--- src/rtl/ctrl_pkg.sv ---
// ctrl_pkg
// Shared constants for the photon-counting command controller:
//   - OP_W and the opcode values carried in the top nibble of a command word
//   - the 2-bit controller state encoding
// Imported by count_controller_param and ctrl_gate_timer.
package ctrl_pkg;

    localparam int OP_W = 4;

    localparam logic [OP_W-1:0] OP_NOP         = 4'h0;
    localparam logic [OP_W-1:0] OP_START       = 4'h1;
    localparam logic [OP_W-1:0] OP_STOP        = 4'h2;
    localparam logic [OP_W-1:0] OP_READ        = 4'h3;
    localparam logic [OP_W-1:0] OP_SET_MASK    = 4'h4;
    localparam logic [OP_W-1:0] OP_SET_TLO     = 4'h5;
    localparam logic [OP_W-1:0] OP_SET_THI     = 4'h6;
    localparam logic [OP_W-1:0] OP_START_TIMED = 4'h7;
    localparam logic [OP_W-1:0] OP_CLEAR       = 4'h8;
    localparam logic [OP_W-1:0] OP_STATUS_SNAP = 4'h9;
    localparam logic [OP_W-1:0] OP_ABORT       = 4'hF;

    localparam logic [1:0] ST_IDLE  = 2'd0;
    localparam logic [1:0] ST_COUNT = 2'd1;
    localparam logic [1:0] ST_TIMED = 2'd2;
    localparam logic [1:0] ST_READ  = 2'd3;

endpackage

--- src/rtl/ctrl_gate_timer.sv ---
// ctrl_gate_timer
// Down-counter that times a gated counting window.
// Ports:
//   clk        in   system clock
//   rst        in   synchronous active-high reset (count -> 0)
//   load       in   load count with load_value
//   enable     in   decrement while count is non-zero
//   abort      in   force count to zero
//   load_value in   TIMER_W value to load (window length minus one)
//   tc         out  terminal count, high while count == 0
module ctrl_gate_timer
    import ctrl_pkg::*;
#(
    parameter int TIMER_W = 24
) (
    input  logic               clk,
    input  logic               rst,
    input  logic               load,
    input  logic               enable,
    input  logic               abort,
    input  logic [TIMER_W-1:0] load_value,
    output logic               tc
);

    logic [TIMER_W-1:0] count;

    // Abort beats load so an early stop can never leave a stale window armed.
    always_ff @(posedge clk) begin
        if (rst) begin
            count <= '0;
        end else if (abort) begin
            count <= '0;
        end else if (load) begin
            count <= load_value;
        end else if (enable && (count != '0)) begin
            count <= count - TIMER_W'(1);
        end
    end

    assign tc = (count == '0);

endmodule

--- src/rtl/count_controller_param.sv ---
// count_controller_param
// Command controller between the SPI slave and the photon counters. Decodes
// {opcode, argument} command words, holds the channel enable mask and the
// gate period, runs free or timed counting windows and sequences reads.
// Ports:
//   CLK, RST       clock, synchronous active-high reset
//   COMMAND        CMD_W command word, valid when CMD_VALID is high
//   CMD_VALID      one-cycle command strobe
//   DATA_ACK       readout side has captured the selected channel
//   START_COUNT    counters enabled
//   CLEAR_COUNT    one-cycle counter clear pulse
//   CH_EN          per-channel enable mask
//   READ_DATA      read request, READ_SEL selects the channel
//   BUSY           high in COUNT, TIMED or READ
//   DONE           timed window finished (sticky)
//   CMD_ERR        one-cycle pulse on an illegal or rejected command
//   STATUS         (only with COUNT_CONTROLLER_STATUS_EN) registered status word
// Optional feature macro: COUNT_CONTROLLER_STATUS_EN adds STATUS and the
// STATUS_SNAP opcode; without it opcode 0x9 is rejected.
module count_controller_param
    import ctrl_pkg::*;
#(
    parameter int CMD_W   = 16,
    parameter int N_CH    = 4,
    parameter int TIMER_W = 24,
    parameter int SEL_W   = 2
) (
    input  logic             CLK,
    input  logic             RST,
    input  logic [CMD_W-1:0] COMMAND,
    input  logic             CMD_VALID,
    input  logic             DATA_ACK,
    output logic             START_COUNT,
    output logic             CLEAR_COUNT,
    output logic [N_CH-1:0]  CH_EN,
    output logic             READ_DATA,
    output logic [SEL_W-1:0] READ_SEL,
    output logic             BUSY,
    output logic             DONE,
    output logic             CMD_ERR
`ifdef COUNT_CONTROLLER_STATUS_EN
    ,
    output logic [15:0]      STATUS
`endif
);

    localparam int ARG_W = CMD_W - OP_W;
    localparam logic [ARG_W-1:0] N_CH_ARG = ARG_W'(N_CH);

    logic [OP_W-1:0]    opcode;
    logic [ARG_W-1:0]   arg;
    logic [ARG_W-1:0]   period_lo, period_hi;
    logic [2*ARG_W-1:0] period_full;
    logic [TIMER_W-1:0] period;
    logic [1:0]         state;

    logic [1:0]         state_n;
    logic               start_n, clear_n, read_n, done_n, err_n;
    logic [SEL_W-1:0]   sel_n;
    logic [N_CH-1:0]    mask_n;
    logic [ARG_W-1:0]   lo_n, hi_n;
    logic               timer_load, timer_abort, timer_tc;

    assign opcode      = COMMAND[CMD_W-1 -: OP_W];
    assign arg         = COMMAND[ARG_W-1:0];
    assign period_full = {period_hi, period_lo};
    assign period      = period_full[TIMER_W-1:0];
    assign BUSY        = (state != ST_IDLE);

    ctrl_gate_timer #(
        .TIMER_W (TIMER_W)
    ) u_timer (
        .clk        (CLK),
        .rst        (RST),
        .load       (timer_load),
        .enable     (state == ST_TIMED),
        .abort      (timer_abort),
        .load_value (period - TIMER_W'(1)),
        .tc         (timer_tc)
    );

    // Next-state decode. The first case handles opcode legality and the
    // register writes that are accepted in every state; the second handles
    // the state-changing commands, which are only legal in some states.
    // A READ is range-checked on the whole argument so that an out-of-range
    // channel is rejected rather than silently aliased onto a low channel.
    always_comb begin
        state_n     = state;
        start_n     = START_COUNT;
        clear_n     = 1'b0;
        read_n      = READ_DATA;
        sel_n       = READ_SEL;
        done_n      = DONE;
        err_n       = 1'b0;
        mask_n      = CH_EN;
        lo_n        = period_lo;
        hi_n        = period_hi;
        timer_load  = 1'b0;
        timer_abort = 1'b0;

        if (CMD_VALID) begin
            case (opcode)
                OP_SET_MASK: mask_n = arg[N_CH-1:0];
                OP_SET_TLO:  lo_n   = arg;
                OP_SET_THI:  hi_n   = arg;
                OP_NOP, OP_START, OP_STOP, OP_READ,
                OP_START_TIMED, OP_CLEAR, OP_ABORT: ;
`ifdef COUNT_CONTROLLER_STATUS_EN
                OP_STATUS_SNAP: ;
`endif
                default:     err_n  = 1'b1;
            endcase
        end

        case (state)
            ST_IDLE: begin
                if (CMD_VALID) begin
                    case (opcode)
                        OP_START: begin
                            state_n = ST_COUNT;
                            start_n = 1'b1;
                            done_n  = 1'b0;
                        end
                        OP_START_TIMED: begin
                            if (period == '0) begin
                                err_n = 1'b1;
                            end else begin
                                state_n    = ST_TIMED;
                                start_n    = 1'b1;
                                done_n     = 1'b0;
                                timer_load = 1'b1;
                            end
                        end
                        OP_READ: begin
                            if (arg >= N_CH_ARG) begin
                                err_n = 1'b1;
                            end else begin
                                state_n = ST_READ;
                                read_n  = 1'b1;
                                sel_n   = arg[SEL_W-1:0];
                            end
                        end
                        OP_CLEAR: begin
                            clear_n = 1'b1;
                            done_n  = 1'b0;
                        end
                        default: ;
                    endcase
                end
            end
            ST_COUNT: begin
                if (CMD_VALID) begin
                    case (opcode)
                        OP_STOP, OP_ABORT: begin
                            state_n = ST_IDLE;
                            start_n = 1'b0;
                        end
                        OP_START, OP_START_TIMED, OP_READ, OP_CLEAR: err_n = 1'b1;
                        default: ;
                    endcase
                end
            end
            ST_TIMED: begin
                // Expiry has priority over a coincident STOP/ABORT so the
                // completed window is still reported through DONE.
                if (timer_tc) begin
                    state_n = ST_IDLE;
                    start_n = 1'b0;
                    done_n  = 1'b1;
                end else if (CMD_VALID && (opcode == OP_STOP || opcode == OP_ABORT)) begin
                    state_n     = ST_IDLE;
                    start_n     = 1'b0;
                    timer_abort = 1'b1;
                end
                if (CMD_VALID && (opcode == OP_START || opcode == OP_START_TIMED ||
                                  opcode == OP_READ  || opcode == OP_CLEAR)) begin
                    err_n = 1'b1;
                end
            end
            ST_READ: begin
                // An acknowledge coinciding with ABORT is taken as a normal ack.
                if (DATA_ACK || (CMD_VALID && opcode == OP_ABORT)) begin
                    state_n = ST_IDLE;
                    read_n  = 1'b0;
                end
                if (CMD_VALID && (opcode == OP_START || opcode == OP_STOP ||
                                  opcode == OP_START_TIMED || opcode == OP_READ ||
                                  opcode == OP_CLEAR)) begin
                    err_n = 1'b1;
                end
            end
            default: state_n = ST_IDLE;
        endcase
    end

    // Controller registers; every output except BUSY is registered here.
    always_ff @(posedge CLK) begin
        if (RST) begin
            state       <= ST_IDLE;
            START_COUNT <= 1'b0;
            CLEAR_COUNT <= 1'b0;
            CH_EN       <= '1;
            READ_DATA   <= 1'b0;
            READ_SEL    <= '0;
            DONE        <= 1'b0;
            CMD_ERR     <= 1'b0;
            period_lo   <= '0;
            period_hi   <= '0;
        end else begin
            state       <= state_n;
            START_COUNT <= start_n;
            CLEAR_COUNT <= clear_n;
            CH_EN       <= mask_n;
            READ_DATA   <= read_n;
            READ_SEL    <= sel_n;
            DONE        <= done_n;
            CMD_ERR     <= err_n;
            period_lo   <= lo_n;
            period_hi   <= hi_n;
        end
    end

`ifdef COUNT_CONTROLLER_STATUS_EN
    logic        status_frozen;
    logic [15:0] status_now;

    assign status_now = {state, DONE, BUSY, 4'(READ_SEL), 8'(CH_EN)};

    // STATUS tracks the controller every cycle; STATUS_SNAP captures one
    // sample and holds it until any further command arrives.
    always_ff @(posedge CLK) begin
        if (RST) begin
            STATUS        <= '0;
            status_frozen <= 1'b0;
        end else if (CMD_VALID) begin
            STATUS        <= status_now;
            status_frozen <= (opcode == OP_STATUS_SNAP);
        end else if (!status_frozen) begin
            STATUS        <= status_now;
        end
    end
`endif

endmodule

--- config.mk ---
export PLATFORM = asap7
export DESIGN_NAME = count_controller_param
export DESIGN_NICKNAME = d
export VERILOG_FILES = /design/src/rtl/ctrl_pkg.sv /design/src/rtl/ctrl_gate_timer.sv /design/src/rtl/count_controller_param.sv
export SDC_FILE = /design/constraint.sdc
export NUM_CORES = 1
export LEC_CHECK = 0
export BUFFER_PORTS_ARGS = -buffer_cell BUFx3_ASAP7_75t_R
export CORE_MARGIN = 2.5
export CORE_UTILIZATION = 45
export CORNER = WC
export DETAILED_ROUTE_END_ITERATION = 12
export PLACE_DENSITY_LB_ADDON = 0.12
export SETUP_SLACK_MARGIN = 15.0
export SYNTH_ARGS = -nofsm -noshare
export SYNTH_HDL_FRONTEND = slang
export SYNTH_SLANG_ARGS = --single-unit
--- constraint.sdc ---
# times in ps, capacitances in fF
create_clock -name CLK -period 558 [get_ports CLK]
set_input_delay 55.8 -clock CLK [delete_from_list [all_inputs] [get_ports CLK]]
set_output_delay 55.8 -clock CLK [all_outputs]
set_load 0.5 [all_outputs]
### Yosys cells after proc, flatten, opt, wreduce, memory -nomap -nowiden

Index checks and enable logic that the tools add are counted.

* flip-flop bits (word level): 61

* add/subtract/negate cells: 2
* muxes and demuxes: 49
* equal/unequal tests: 25
* magnitude comparators: 1
* bitwise operators: 3
* reductions and logical operators: 38

Operator list (number)
* $logic_not A24 Y1: 2
* $mux W24: 2
* $sub A24 B1 Y24 const B: 2
* $mux W1: 30
* $reduce_bool A24 Y1: 1
* $eq A4 B3 Y1 const B: 4
* $mux W2: 8
* $ne A3 B3 Y1 const B: 5
* $ge A12 B3 Y1 const B: 1
* $ne A2 B2 Y1 const B: 6
* $pmux W1 S2: 5
* $reduce_and A5 Y1: 2
* $reduce_or A10 Y1: 1
* $logic_or A1 B1 Y1: 9
* $eq A4 B2 Y1 const B: 2
* $eq A4 B4 Y1 const B: 2
* $pmux W2 S4: 1
* $reduce_and A8 Y1: 1
* $reduce_bool A2 Y1: 4
* $reduce_and A7 Y1: 1
* $pmux W2 S3: 1
* $reduce_and A2 Y1: 3
* $reduce_or A2 Y1: 3
* $logic_and A1 B1 Y1: 5
* other kinds (14): 17

### Depth between registers and ports, before layout

Gate-level depths: netlist of the first run.

* depth in word-level cells: 8
* gate-level depth with buffers: 11
* depth with buffers taken out: 8

### Modules after synthesis

From an unflattened synthesis of the first run, not the netlist that was laid out.

* cell total of the unflattened synthesis: 486
* area total of the unflattened synthesis: 61.061 µm²

By module, submodules not included
* count_controller_param: cells each 290, area each 35.969 µm², instances 1
* ctrl_gate_timer: cells each 196, area each 25.092 µm², instances 1

### Least setup slack after synthesis of the first run

No wires, ideal clock.

* kind: reg-to-reg
* start point: reg period_hi[6]
* end point: reg u_timer.count[13]
* required time: 528.3 ps
* library setup time: 29.7 ps
* path buffers: 1
* arrival: 536.6 ps
* setup slack: -8.4 ps
* cell stages (with the launch flop): 10
* cell sequence: DFFHQNx1 -> AND4x1 -> AND5x2 -> NAND3x1 -> BUFx6f -> AND5x1 -> AOI21x1 -> OR5x1 -> XOR2x2 -> AO221x1

* word-level cells in the longest chain between the ends: 6
* elaborated cells on any way between the ends: 7
* classes of those cells: mux: 5; reduce/logical: 2

RTL lines
* start, declared: line count_controller_param.sv:52 `logic [ARG_W-1:0] period_lo, period_hi;`
* start signal, assigned: line count_controller_param.sv:219 `period_hi <= hi_n;`
* $logic_not A24 Y1 (*): line count_controller_param.sv:125 `if (period == '0) begin`
* $mux W1 (*): line count_controller_param.sv:125
* $mux W1 (*): line count_controller_param.sv:118 `case (opcode)`
* $mux W1 (*): line count_controller_param.sv:117 `if (CMD_VALID) begin`
* $mux W1 (*): line count_controller_param.sv:115 `case (state)`
* $mux W24 / $reduce_bool A2 Y1 (equally long branches)
* end signal, assigned: line ctrl_gate_timer.sv:34 `count <= load_value;`
* end signal, assigned: line ctrl_gate_timer.sv:36 `count <= count - TIMER_W'(1);`
* end, declared: line ctrl_gate_timer.sv:25 `logic [TIMER_W-1:0] count;`

Mark *: on every way between the ends. The rest lies on a longest branch, timed or not.
A chain may end at the register's enable or synchronous reset.

### Final worst setup path of the first run

* start point: reg period_lo[7]
* end point: reg u_timer.count[13]

* word-level cells in the longest chain between the ends: 6
* elaborated cells on any way between the ends: 8
* classes of those cells: add/sub: 1; mux: 5; reduce/logical: 2

RTL lines
* start, declared: line count_controller_param.sv:52
* start signal, assigned: line count_controller_param.sv:218 `period_lo <= lo_n;`
* branches (longest 6 deep; another with $sub A24 B1 Y24)

Several ways; the timed one is not identified.

==> summary.md, run 1 <==
| Metric | Value |
|---|---|
| Worst Slack Setup Final | `15.58 ps` |
| Crit path max-delay family | `simple AND/OR/NAND/NOR gates` |
| Cell taking the most area after synthesis | `DFFHQNx1` |
| Placer Congestion | `0.5898` |
| Syn-to-layout area delta | `17.29%` |
| Leading cell types by count after synthesis | `DFFHQNx1, BUFx2, NAND2x1` |
| Status | `complete, no violations` |
| CTS H-tree lvls | `3` |
| M4 WL | `171 um` |
| Final hold violation count | `0` |
| Slew Limit Headroom | `50.66%` |
| Clock Pin Slew Worst Setup and Hold Paths | `34 ps` |
| Simple-Gate Fraction of Synth Area | `30.90%` |
| WL final | `1.583 mm` |
| Nets | `617` |
| Compound-Gate Fraction of Synth Area | `24.59%` |
| LEAKAGE | `1142 nW` |
| Sequential element share of the synthesized area | `27.86%` |
| Seq cells post-synth | `61` |
| Final setup vio count | `0` |
| Final non-filler cell area | `74.88 um^2` |
| Final Cycle Share | `97.21%` |
| Aggregate global routing overflow | `0` |
| Critical path buffers and inverters | `1` |
| RSZ-0062 raised after global routing | `true` |
| Mapped Area | `63.85 um^2` |
| Pre-CTS setup slack | `8.191 ps` |
| Crit end category | `flip-flop` |
| Crit path DAT | `615 ps` |
| Port bufs | `31` |
| Main combinational cell family by area after synthesis | `simple AND/OR/NAND/NOR gates` |
| Max Cap Violations | `0` |
| HP Class | `input pin to flip-flop` |
| Residual DRC | `0` |
| Final Power | `0.3393 mW` |
| Die ar. | `286.0 um^2` |
| Vias | `5208` |
| Critical path peak fanout | `5` |
| Die H | `16.91 um` |
| Synthesized-area fraction occupied by adder cells | `0%` |
| Clock latency on the worst-skew pair | `93 ps` |
| I/O pins | `32` |
| Worst setup SP type | `flip-flop` |
| Syn. warnings | `1` |
| Syn Nets | `551` |
| Number of global-route vias before repair | `4490` |
| DRT Pass-1 Iters | `4` |
| Required @ worst endpoint | `630 ps` |
| Worst-Margin Slew | `157.9 ps` |
| Post-synth cell types | `39` |
| CP cell instances | `AND4x1, AND4x2, AND3x4, BUFx6f, OAI21x1, AND2x2, OR5x1, XOR2x2, AO221x1` |
| Top cells by area, synth | `DFFHQNx1, OA211x2, NAND2x1` |
| Initial Util | `46.50%` |
| Placed cells | `655` |
| Site Rows | `43` |
| XOR/XNOR share of the synthesized area | `5.024%` |
| Top FF cell, synth | `DFFHQNx1` |
| Antenna viol nets, final | `0` |
| PwrDens | `4531 mW/mm^2` |
| DR WL/cell | `2.301 um` |
| Total core area | `137.3 um^2` |
| Synth top area share | `27.86%` |
| Routed length on M3 | `764 um` |
| Via density | `7.570` |
| Clock Tree Buf Depth | `2` |
| Minimum clock period | `542.4 ps` |
| Fmax | `1844 MHz` |
| Fraction of layout cells with a size suffix above 1 | `44.02%` |
| Die width | `16.91 um` |
| Clock Skews | `6.246 ps` |
| Largest net degree at the start of global routing | `32` |
| Max Slew Vio Count | `0` |
| Root buf cell | `BUFx4` |
| DP Area | `69.81 um^2` |
| CTS tree | `built` |
| Filler Cell Count | `726` |
| M2 Routed Length | `607 um` |
| Final Non-Filler Cells | `688` |
| ANT cells | `0` |
| GRT Util Overall | `6.592%` |
| Count of clock tree sinks | `61` |
| Number of DRC markers in iteration 0 | `195` |
| First-pass GRT wire length | `2.405 mm` |
| Num CTS Buffers | `9` |
| CP Class | `flip-flop to flip-flop` |
| Syn Area/Cell | `0.1202 um^2` |
| Worst IR Drop VDD | `1.929 mV` |
| CP max stage cell | `DFFHQNx1` |
| Most numerous cell in the Yosys netlist | `DFFHQNx1` |
| Mapped Cells | `531` |
| Share of synthesized flip-flops with an asynchronous set or reset | `0%` |
| Dpl hpwl | `1.244 mm` |
| Slowest cell delay on critical path | `84 ps` |
## repair_timing
action                                  in CTS  in global routing
endpoints found under the hold margin        1                  0
hold buffers                                 1                  0
endpoints found under the setup margin       6                 16
resized for setup                            2                 10
setup buffers                                3                 13
pin swaps                                    1                 18
## worst paths after layout
check	start	to	slack, ps	cells past startpoint
max reg2reg	period_lo[7]	u_timer.count[13]	16	9
min	COMMAND[7]	period_lo[7]	10	2
min reg2reg	u_timer.count[20]	u_timer.count[20]	99	1
max	period_lo[7]	u_timer.count[13]	16	9
## per-layer routing
metal | vias up | GRT usage, % | part of all wire (%)
M2 | 2826 | 14.98 | 38
M7 | - | 0 | 0
M3 | 339 | 12.89 | 48
M4 | 27 | 2.247 | 11
M6 | 0 | 0 | 0
M1 | 2016 | - | -
M5 | 0 | 1.788 | 2.5
## cell usage in the layout (no fill, tap or decap), drive strengths merged
| cell | netlist | layout |
|---|---|---|
| AND2 | 18 | 18 |
| AND3 | 37 | 37 |
| AND4 | 26 | 26 |
| AND5 | 11 | 11 |
| AO21 | 32 | 32 |
| AO22 | 5 | 5 |
| AO221 | 4 | 4 |
| AO222 | 1 | 1 |
| AO32 | 2 | 2 |
| AO33 | 1 | 1 |
| AOI21 | 15 | 15 |
| AOI211 | 5 | 5 |
| AOI22 | 1 | 1 |
| AOI221 | 1 | 1 |
| BUF | 73 | 144 |
| DFFHQN | 61 | 61 |
| INV | 37 | 37 |
| NAND2 | 53 | 53 |
| NAND3 | 4 | 4 |
| NOR2 | 13 | 13 |
| NOR3 | 3 | 3 |
| OA21 | 11 | 11 |
| OA211 | 47 | 47 |
| OA22 | 1 | 1 |
| OA222 | 1 | 1 |
| OAI21 | 10 | 10 |
| OR2 | 5 | 5 |
| OR3 | 18 | 18 |
| OR4 | 12 | 12 |
| OR5 | 3 | 3 |
| XNOR2 | 15 | 15 |
| XOR2 | 5 | 5 |
## power by group
part,internal (mW),switching (mW)
sequential,0.106,0.00172
clock,0.0918,0.0406
combinational,0.0516,0.0466
## worst reg2reg max path, delay by kind of cell, from the launching register on
kind	cells	stage delay (ps)
AOI/OAI and AO/OA	2	58
DFF	1	84
xor gates and xnor gates	1	56
and+or+nand+nor	5	295
buffers and inverters	1	29
## area by class of cell
| type | count | area, um^2 | share of cell area, % |
|---|---|---|---|
| clock buffer | 16 | 3.149 | 4.206 |
| inverter | 37 | 1.618 | 2.161 |
| multi-input combinational | 360 | 39.40 | 52.61 |
| sequential | 61 | 17.79 | 23.75 |
| tap | 86 | 2.508 | 3.349 |
| timing repair buffer | 128 | 10.42 | 13.92 |
## metrics by stage
stage	utilization, %	hold WS (ps)	setup TNS (ps)
floorplan	-	64.57	0
global placement	50.84	96.51	0
detailed placement	50.84	97.76	0
CTS	53.37	7.978	0
global route	54.54	3.880	-0.1754
finish	54.54	10.30	0
## cell families after synthesis
kind of cell,after synthesis
xor gates and xnor gates,20
DFF,61
and+or+nand+nor,203
buffers and inverters,110
AOI/OAI and AO/OA,137
## registers in the layout, summed over array words and instances, names as in the netlist
name / cells
CMD_ERR: 1
period_lo: 12
state: 2
DONE: 1
u_timer.count: 24
CH_EN: 4
period_hi: 12
CLEAR_COUNT: 1
READ_SEL: 2
READ_DATA: 1
START_COUNT: 1
(Power assumes the default switching activity.)
==> run 2: changes to the inputs <==
--- a/config.mk
+++ b/config.mk
@@ -6,11 +6,13 @@
 export NUM_CORES = 1
 export LEC_CHECK = 0
 export BUFFER_PORTS_ARGS = -buffer_cell BUFx3_ASAP7_75t_R
+export CORE_ASPECT_RATIO = 0.8
 export CORE_MARGIN = 2.5
 export CORE_UTILIZATION = 45
 export CORNER = WC
 export DETAILED_ROUTE_END_ITERATION = 12
-export PLACE_DENSITY_LB_ADDON = 0.12
+export PLACE_DENSITY_LB_ADDON = 0.05
+export RECOVER_POWER = 100
 export SETUP_SLACK_MARGIN = 15.0
 export SYNTH_ARGS = -nofsm -noshare
 export SYNTH_HDL_FRONTEND = slang
==> summary.md, run 2 (synthesis gave the netlist of run 1 again) <==
| Metric | Value |
|---|---|
| Clock latency on the worst-skew pair | `94 ps (about the same)` |
| Combinational share of power | `31.4% (+2.2 points)` |
| Sequential share of power | `34.5% (+2.7 points)` |
| Count of clock tree sinks | `61 (unchanged)` |
| Crit path DAT | `615 ps (about the same)` |
| Status | `complete, no violations` |
| Final Cycle Share | `97.69% (+0.49 points)` |
| Port bufs | `31 (unchanged)` |
| Slowest cell delay on critical path | `85 ps (about the same)` |
| Die ar. | `286.7 um^2 (+0.26%)` |
| Root buf cell | `BUFx4` |
| Dpl hpwl | `1.220 mm (-1.9%)` |
| Pre-CTS setup slack | `12.11 ps (+3.914 ps)` |
| Die H | `15.65 um (-7.4%)` |
| Sw power | `0.08959 mW (+0.83%)` |
| Fin util | `54.39% (-0.15 points)` |
| Worst Slack Setup Final | `12.87 ps (-2.714 ps)` |
| M4 global-route usage | `2.501% (+0.25 points)` |
| CP cell instances | `AND4x1, AND4x2, AND3x4, BUFx6f, OAI21x1, AO22x2, OR5x1, OA211x2, AOI211x1` |
| I/O pins | `32 (unchanged)` |
| Fmax | `1834 MHz (-0.50%)` |
| CP Class | `flip-flop to flip-flop` |
| Antenna viol nets, final | `0 (unchanged)` |
| Max reg flops | `24 (unchanged)` |
| Via density | `7.734 (+2.2%)` |
| Total core area | `135.7 um^2 (-1.1%)` |
| PwrDens | `4231 mW/mm^2 (-6.6%)` |
| Setup TNS | `0 ps (unchanged)` |
| Slew Limit Headroom | `49.42% (-1.2 points)` |
| Nets | `619 (+0.32%)` |
| CTS H-tree lvls | `3 (unchanged)` |
| Largest net degree at the start of global routing | `32 (unchanged)` |
| M3 Usage GRT | `11.28% (-1.6 points)` |
| Routing usage on M2 | `16.08% (+1.1 points)` |
| CP max stage cell | `DFFHQNx1` |
| Worst IR Drop VDD | `1.595 mV (-17%)` |
| Commonest non-fill, non-tap cells in the layout | `BUFx2, DFFHQNx1, NAND2x1` |
| Number of DRC markers in iteration 0 | `167 (-14%)` |
| Clock Skews | `6.246 ps (+0.0001700 ps)` |
| Gr busiest metal | `M2` |
| Hold_ws | `10.37 ps (+0.06740 ps)` |
| Final setup vio count | `0 (unchanged)` |
| Commonest non-fill, non-tap cell in the layout | `BUFx2` |
| Max Slew Vio Count | `0 (unchanged)` |
| Aggregate global routing overflow | `0 (unchanged)` |
| RSZ-0062 raised after global routing | `true` |
| First-pass GRT wire length | `2.391 mm (-0.58%)` |
| Site Rows | `38 (-12%)` |
| Sw frac | `28.68% (+2.5 points)` |
| CTS tree | `built` |
| Critical path peak fanout | `8 (+3)` |
| Top flop regs | `u_timer.count (24), period_hi (12), period_lo (12)` |
| WL final | `1.609 mm (+1.6%)` |
| Initial Util | `47.04% (+0.53 points)` |
| Fraction of layout cells with a size suffix above 1 | `44.37% (+0.35 points)` |
| Placer Congestion | `0.5663 (-4.0%)` |
| Clock Pin Slew Worst Setup and Hold Paths | `34 ps (about the same)` |
| Num CTS Buffers | `9 (unchanged)` |
| Syn-to-layout area delta | `15.64%` |
| Max Cap Violations | `0 (unchanged)` |
| Minimum clock period | `545.1 ps (+2.714 ps)` |
| LEAKAGE | `1113 nW (-2.5%)` |
| Final hold violation count | `0 (unchanged)` |
| Residual DRC | `0 (unchanged)` |
| Clock power frac | `34.1% (-4.9 points)` |
| Die width | `18.32 um (+8.3%)` |
| Internal power | `0.2217 mW (-11%)` |
| GRT Util Overall | `6.520% (-0.073 points)` |
| ANT cells | `0 (unchanged)` |
| Required @ worst endpoint | `628 ps (-2 ps)` |
| Crit end category | `flip-flop` |
| Clock Tree Buf Depth | `2 (unchanged)` |
| HP Class | `input pin to flip-flop` |
| Worst setup SP type | `flip-flop` |
| Vias | `5259 (+0.98%)` |
| Worst-Margin Slew | `161.8 ps (+3.970 ps)` |
| DR WL/cell | `2.366 um (+2.8%)` |
| Largest Register | `u_timer.count` |
| Number of global-route vias before repair | `4474 (-0.36%)` |
| DRT Pass-1 Iters | `4 (unchanged)` |
-- run 2: changes by cell type in the layout (fill, tap and decap cells not counted), moves of 2 or more --
cell,before,now
BUFx2,82,100
BUFx24,4,2
BUFx3,40,23
AND3x2,0,3
AND3x1,34,31
AND4x1,22,24
AND4x2,4,2
-- run 2: routing by layer --
metal	share of wire [%]	wire, um	vias to the layer above
M7	0	0	-
M6	0	0	0
M5	3.7	60	0
M1	-	-	2022
M3	44	702	310
M4	9.8	157	43
M2	43	688	2884
-- run 2: area by class of cell --
cell class / count / area, um^2
timing repair buffer: 129 / 10.25
clock inverter: 2 / 0.1750
multi-input combinational: 361 / 39.51
tap: 76 / 2.216
sequential: 61 / 17.79
inverter: 37 / 1.618
fill: 765 / 61.91
clock buffer: 14 / 2.274
-- run 2: worst paths after layout --
kind,start,end,slack [ps],cells after the start
setup / recovery,period_hi[1],u_timer.count[20],13,9
hold / removal,COMMAND[6],period_lo[6],10,2
setup reg to reg,period_hi[1],u_timer.count[20],13,9
hold reg to reg,u_timer.count[20],u_timer.count[20],96,1
-- run 2: worst max-delay path: cells and delay by family, from the launching register on --
family / cells / cell delay, ps
flops: 1 / 85
buf+inv: 1 / 34
simple gates: 4 / 262
compound gates: 4 / 139
-- run 2: stage by stage --
step / cell area [um^2] / cells / total power [mW]
6_report: 73.83 / 680 / 0.3124
2_1_floorplan: 64.30 / 531 / 0.1851
5_1_grt: 73.83 / 680 / 0.3199
3_3_place_gp: 69.49 / 643 / 0.2006
3_5_place_dp: 69.49 / 643 / 0.2006
4_1_cts: 72.54 / 667 / 0.3058
-- run 2: power groups by stage --
stage | combinational, mW | clock (mW) | sequential, mW
floorplan | 0.0724 | 0 | 0.113
global placement | 0.0887 | 0 | 0.112
detailed placement | 0.0887 | 0 | 0.112
CTS | 0.0903 | 0.108 | 0.108
global route | 0.102 | 0.110 | 0.108
finish | 0.0980 | 0.107 | 0.108
-- run 2: what timing repair did --
item,in CTS,in global routing
hold endpoints to repair,3,0
endpoints found under the setup margin,6,20
setup buffers,7,11
pin swaps,4,16
hold buffers,1,0
gates cloned,0,2
gates resized for setup,0,17
==> run 3: changes to the inputs <==
--- a/config.mk
+++ b/config.mk
@@ -5,6 +5,7 @@
 export SDC_FILE = /design/constraint.sdc
 export NUM_CORES = 1
 export LEC_CHECK = 0
+export ABC_AREA = 0
 export BUFFER_PORTS_ARGS = -buffer_cell BUFx3_ASAP7_75t_R
 export CORE_ASPECT_RATIO = 0.8
 export CORE_MARGIN = 2.5
==> constraint.sdc (replaced) <==
# times in ps, capacitances in fF
create_clock -name CLK -period 558 [get_ports CLK]
set_input_delay 0 -clock CLK [delete_from_list [all_inputs] [get_ports CLK]]
set_output_delay 0 -clock CLK [all_outputs]
set_load 0.5 [all_outputs]
==> summary.md, run 3 (synthesis gave the netlist of run 1 again) <==
| Metric | Value |
|---|---|
| Worst r2r src | `period_hi[1]` |
| Slowest cell delay on critical path | `85 ps (about the same)` |
| Die H | `15.65 um (unchanged)` |
| Via density | `7.672 (-0.80%)` |
| R2R depth | `9 (unchanged)` |
| M4 WL | `164 um (+4.5%)` |
| Count of clock tree sinks | `61 (unchanged)` |
| Required @ worst endpoint | `628 ps (about the same)` |
| Pre-CTS setup slack | `2.802 ps (-9.303 ps)` |
| Sequential share of power | `32.4% (-2.1 points)` |
| Vias | `5470 (+4.0%)` |
| Final Non-Filler Cells | `713 (+4.9%)` |
| CTS H-tree lvls | `3 (unchanged)` |
| Slew Limit Headroom | `48.19% (-1.2 points)` |
| Initial Util | `47.04% (unchanged)` |
| DRT Pass-1 Iters | `4 (unchanged)` |
| Sw power | `0.09088 mW (+1.4%)` |
| Max Cap Violations | `0 (unchanged)` |
| Commonest non-fill, non-tap cell in the layout | `BUFx2` |
| Hold Path Depth | `4 (+2)` |
| Clock Pin Slew Worst Setup and Hold Paths | `34 ps (about the same)` |
| Clock latency on the worst-skew pair | `94 ps (about the same)` |
| Hold_ws | `4.032 ps (-6.335 ps)` |
| Routed length on M3 | `743 um (+5.8%)` |
| FF-to-FF End | `u_timer.count[20]` |
| Crit path DAT | `620 ps (+4 ps)` |
| DR WL/cell | `2.325 um (-1.7%)` |
| HP Class | `input pin to flip-flop` |
| Num CTS Buffers | `9 (unchanged)` |
| Syn-to-layout area delta | `20.26%` |
| Number of DRC markers in iteration 0 | `169 (+1.2%)` |
| Residual DRC | `0 (unchanged)` |
| Die ar. | `286.7 um^2 (unchanged)` |
| Combinational share of power | `30.3% (-1.1 points)` |
| Dpl hpwl | `1.234 mm (+1.1%)` |
| Total core area | `135.7 um^2 (unchanged)` |
| Final Power | `0.3331 mW (+6.6%)` |
| Crit end category | `flip-flop` |
| Clock power frac | `37.3% (+3.2 points)` |
| Worst-Margin Slew | `165.8 ps (+3.959 ps)` |
| Clock Tree Buf Depth | `2 (unchanged)` |
| Placed cells | `641 (-0.31%)` |
| Minimum clock period | `549.8 ps (+4.703 ps)` |
| Internal power | `0.2410 mW (+8.7%)` |
| CP cell instances | `AND4x1, AND4x2, AND3x4, BUFx6f, OA21x2, NOR2x1, OR5x1, OA211x2, AOI211x1` |
| M2 Routed Length | `689 um (+0.15%)` |
| Antenna viol nets, final | `0 (unchanged)` |
| Aggregate global routing overflow | `0 (unchanged)` |
| Final Cycle Share | `98.54% (+0.84 points)` |
| Worst Slack Setup Final | `8.163 ps (-4.703 ps)` |
| PwrDens | `4338 mW/mm^2 (+2.5%)` |
| Final setup vio count | `0 (unchanged)` |
| Site Rows | `38 (unchanged)` |
| CTS tree | `built` |
| Fraction of layout cells with a size suffix above 1 | `47.25% (+2.9 points)` |
| Fmax | `1819 MHz (-0.86%)` |
| Sw frac | `27.29% (-1.4 points)` |
| CP max stage cell | `DFFHQNx1` |
| Max reg flops | `24 (unchanged)` |
| Critical path peak fanout | `8 (unchanged)` |
| Largest net degree at the start of global routing | `32 (unchanged)` |
| Clock Skews | `6.054 ps (-0.1919 ps)` |
| Worst setup SP type | `flip-flop` |
| Worst IR Drop VDD | `1.411 mV (-12%)` |
| Die width | `18.32 um (unchanged)` |
| Top flop regs | `u_timer.count (24), period_hi (12), period_lo (12)` |
| GRT Util Overall | `6.615% (+0.095 points)` |
| Nets | `652 (+5.3%)` |
| Max Slew Vio Count | `0 (unchanged)` |
| Status | `complete, no violations` |
| Setup TNS | `0 ps (unchanged)` |
| RSZ-0062 raised after global routing | `true` |
| CP Class | `flip-flop to flip-flop` |
| First-pass GRT wire length | `2.457 mm (+2.8%)` |
| Min-delay src | `RST` |
| WL final | `1.658 mm (+3.0%)` |
| I/O pins | `32 (unchanged)` |
| LEAKAGE | `1163 nW (+4.5%)` |
| ANT cells | `0 (unchanged)` |
| Hold path endpoint | `CH_EN[1]` |
| Placer Congestion | `0.5812 (+2.6%)` |
| Port bufs | `31 (unchanged)` |
| Number of global-route vias before repair | `4727 (+5.7%)` |
| Final hold violation count | `0 (unchanged)` |
| Largest Register | `u_timer.count` |
| Root buf cell | `BUFx4` |
| Register-to-register setup slack | `8 ps (-5 ps)` |
| Commonest non-fill, non-tap cells in the layout | `BUFx2, DFFHQNx1, NAND2x1` |
[run 3: cell types whose count changed in the layout (fill, tap and decap cells not counted), sizes merged]
| cell | before | now |
|---|---|---|
| INV | 39 | 38 |
| OR4 | 12 | 13 |
| BUF | 143 | 176 |
[run 3: metrics by stage]
step,utilization (%),instance area [um^2]
final,56.56,76.78
after global placement,51.08,69.34
after CTS,55.64,75.52
after detailed placement,51.08,69.34
after floorplan,-,64.30
after global routing,56.56,76.78
[run 3: final cells by class]
| cell class | instances | area (um^2) |
|---|---|---|
| clock buffer | 15 | 2.858 |
| sequential | 61 | 17.79 |
| inverter | 37 | 1.618 |
| clock inverter | 1 | 0.07290 |
| fill | 771 | 58.96 |
| multi-input combinational | 362 | 39.58 |
| timing repair buffer | 161 | 12.64 |
| tap | 76 | 2.216 |
[run 3: how the worst max path moves through the flow]
stage,end,cells after the start,slack [ps],startpoint
global placement,u_timer.count[13],9,6,period_hi[11]
floorplan,u_timer.count[20],9,5,period_lo[4]
finish,u_timer.count[20],9,8,period_hi[1]
detailed placement,u_timer.count[13],9,3,period_hi[10]
global route,u_timer.count[20],9,-2,period_hi[1]
CTS,u_timer.count[20],9,10,state[1]
[run 3: what timing repair did]
action	CTS	global route
setup buffers	6	13
setup endpoints to repair	8	13
endpoints found under the hold margin	35	0
pin swaps	7	15
gates cloned	0	2
resized for setup	5	11
hold buffers	35	0
[run 3: worst max-delay path: cells and delay by family (launching register included)]
family | cells | cell delay (ps)
AO/OA/AOI/OAI | 3 | 122
buffers and inverters | 1 | 34
flip-flops | 1 | 85
AND/OR/NAND/NOR | 5 | 284
[run 3: per-layer routing]
metal  GRT usage (%)  vias up  share of wire, %
M3             11.75      361                45
M1                 -     2091                 -
M2             16.35     2968                42
M4             1.977       50               9.9
M5             2.118        0               3.7
M6                 0        0                 0
M7                 0        -                 0
[run 3: power by group through the flow]
stage / clock network, mW / registers [mW] / logic [mW]
after CTS: 0.125 / 0.108 / 0.0963
after global placement: 0 / 0.112 / 0.0891
after global routing: 0.128 / 0.108 / 0.104
after floorplan: 0 / 0.113 / 0.0724
after detailed placement: 0 / 0.112 / 0.0893
final: 0.124 / 0.108 / 0.101
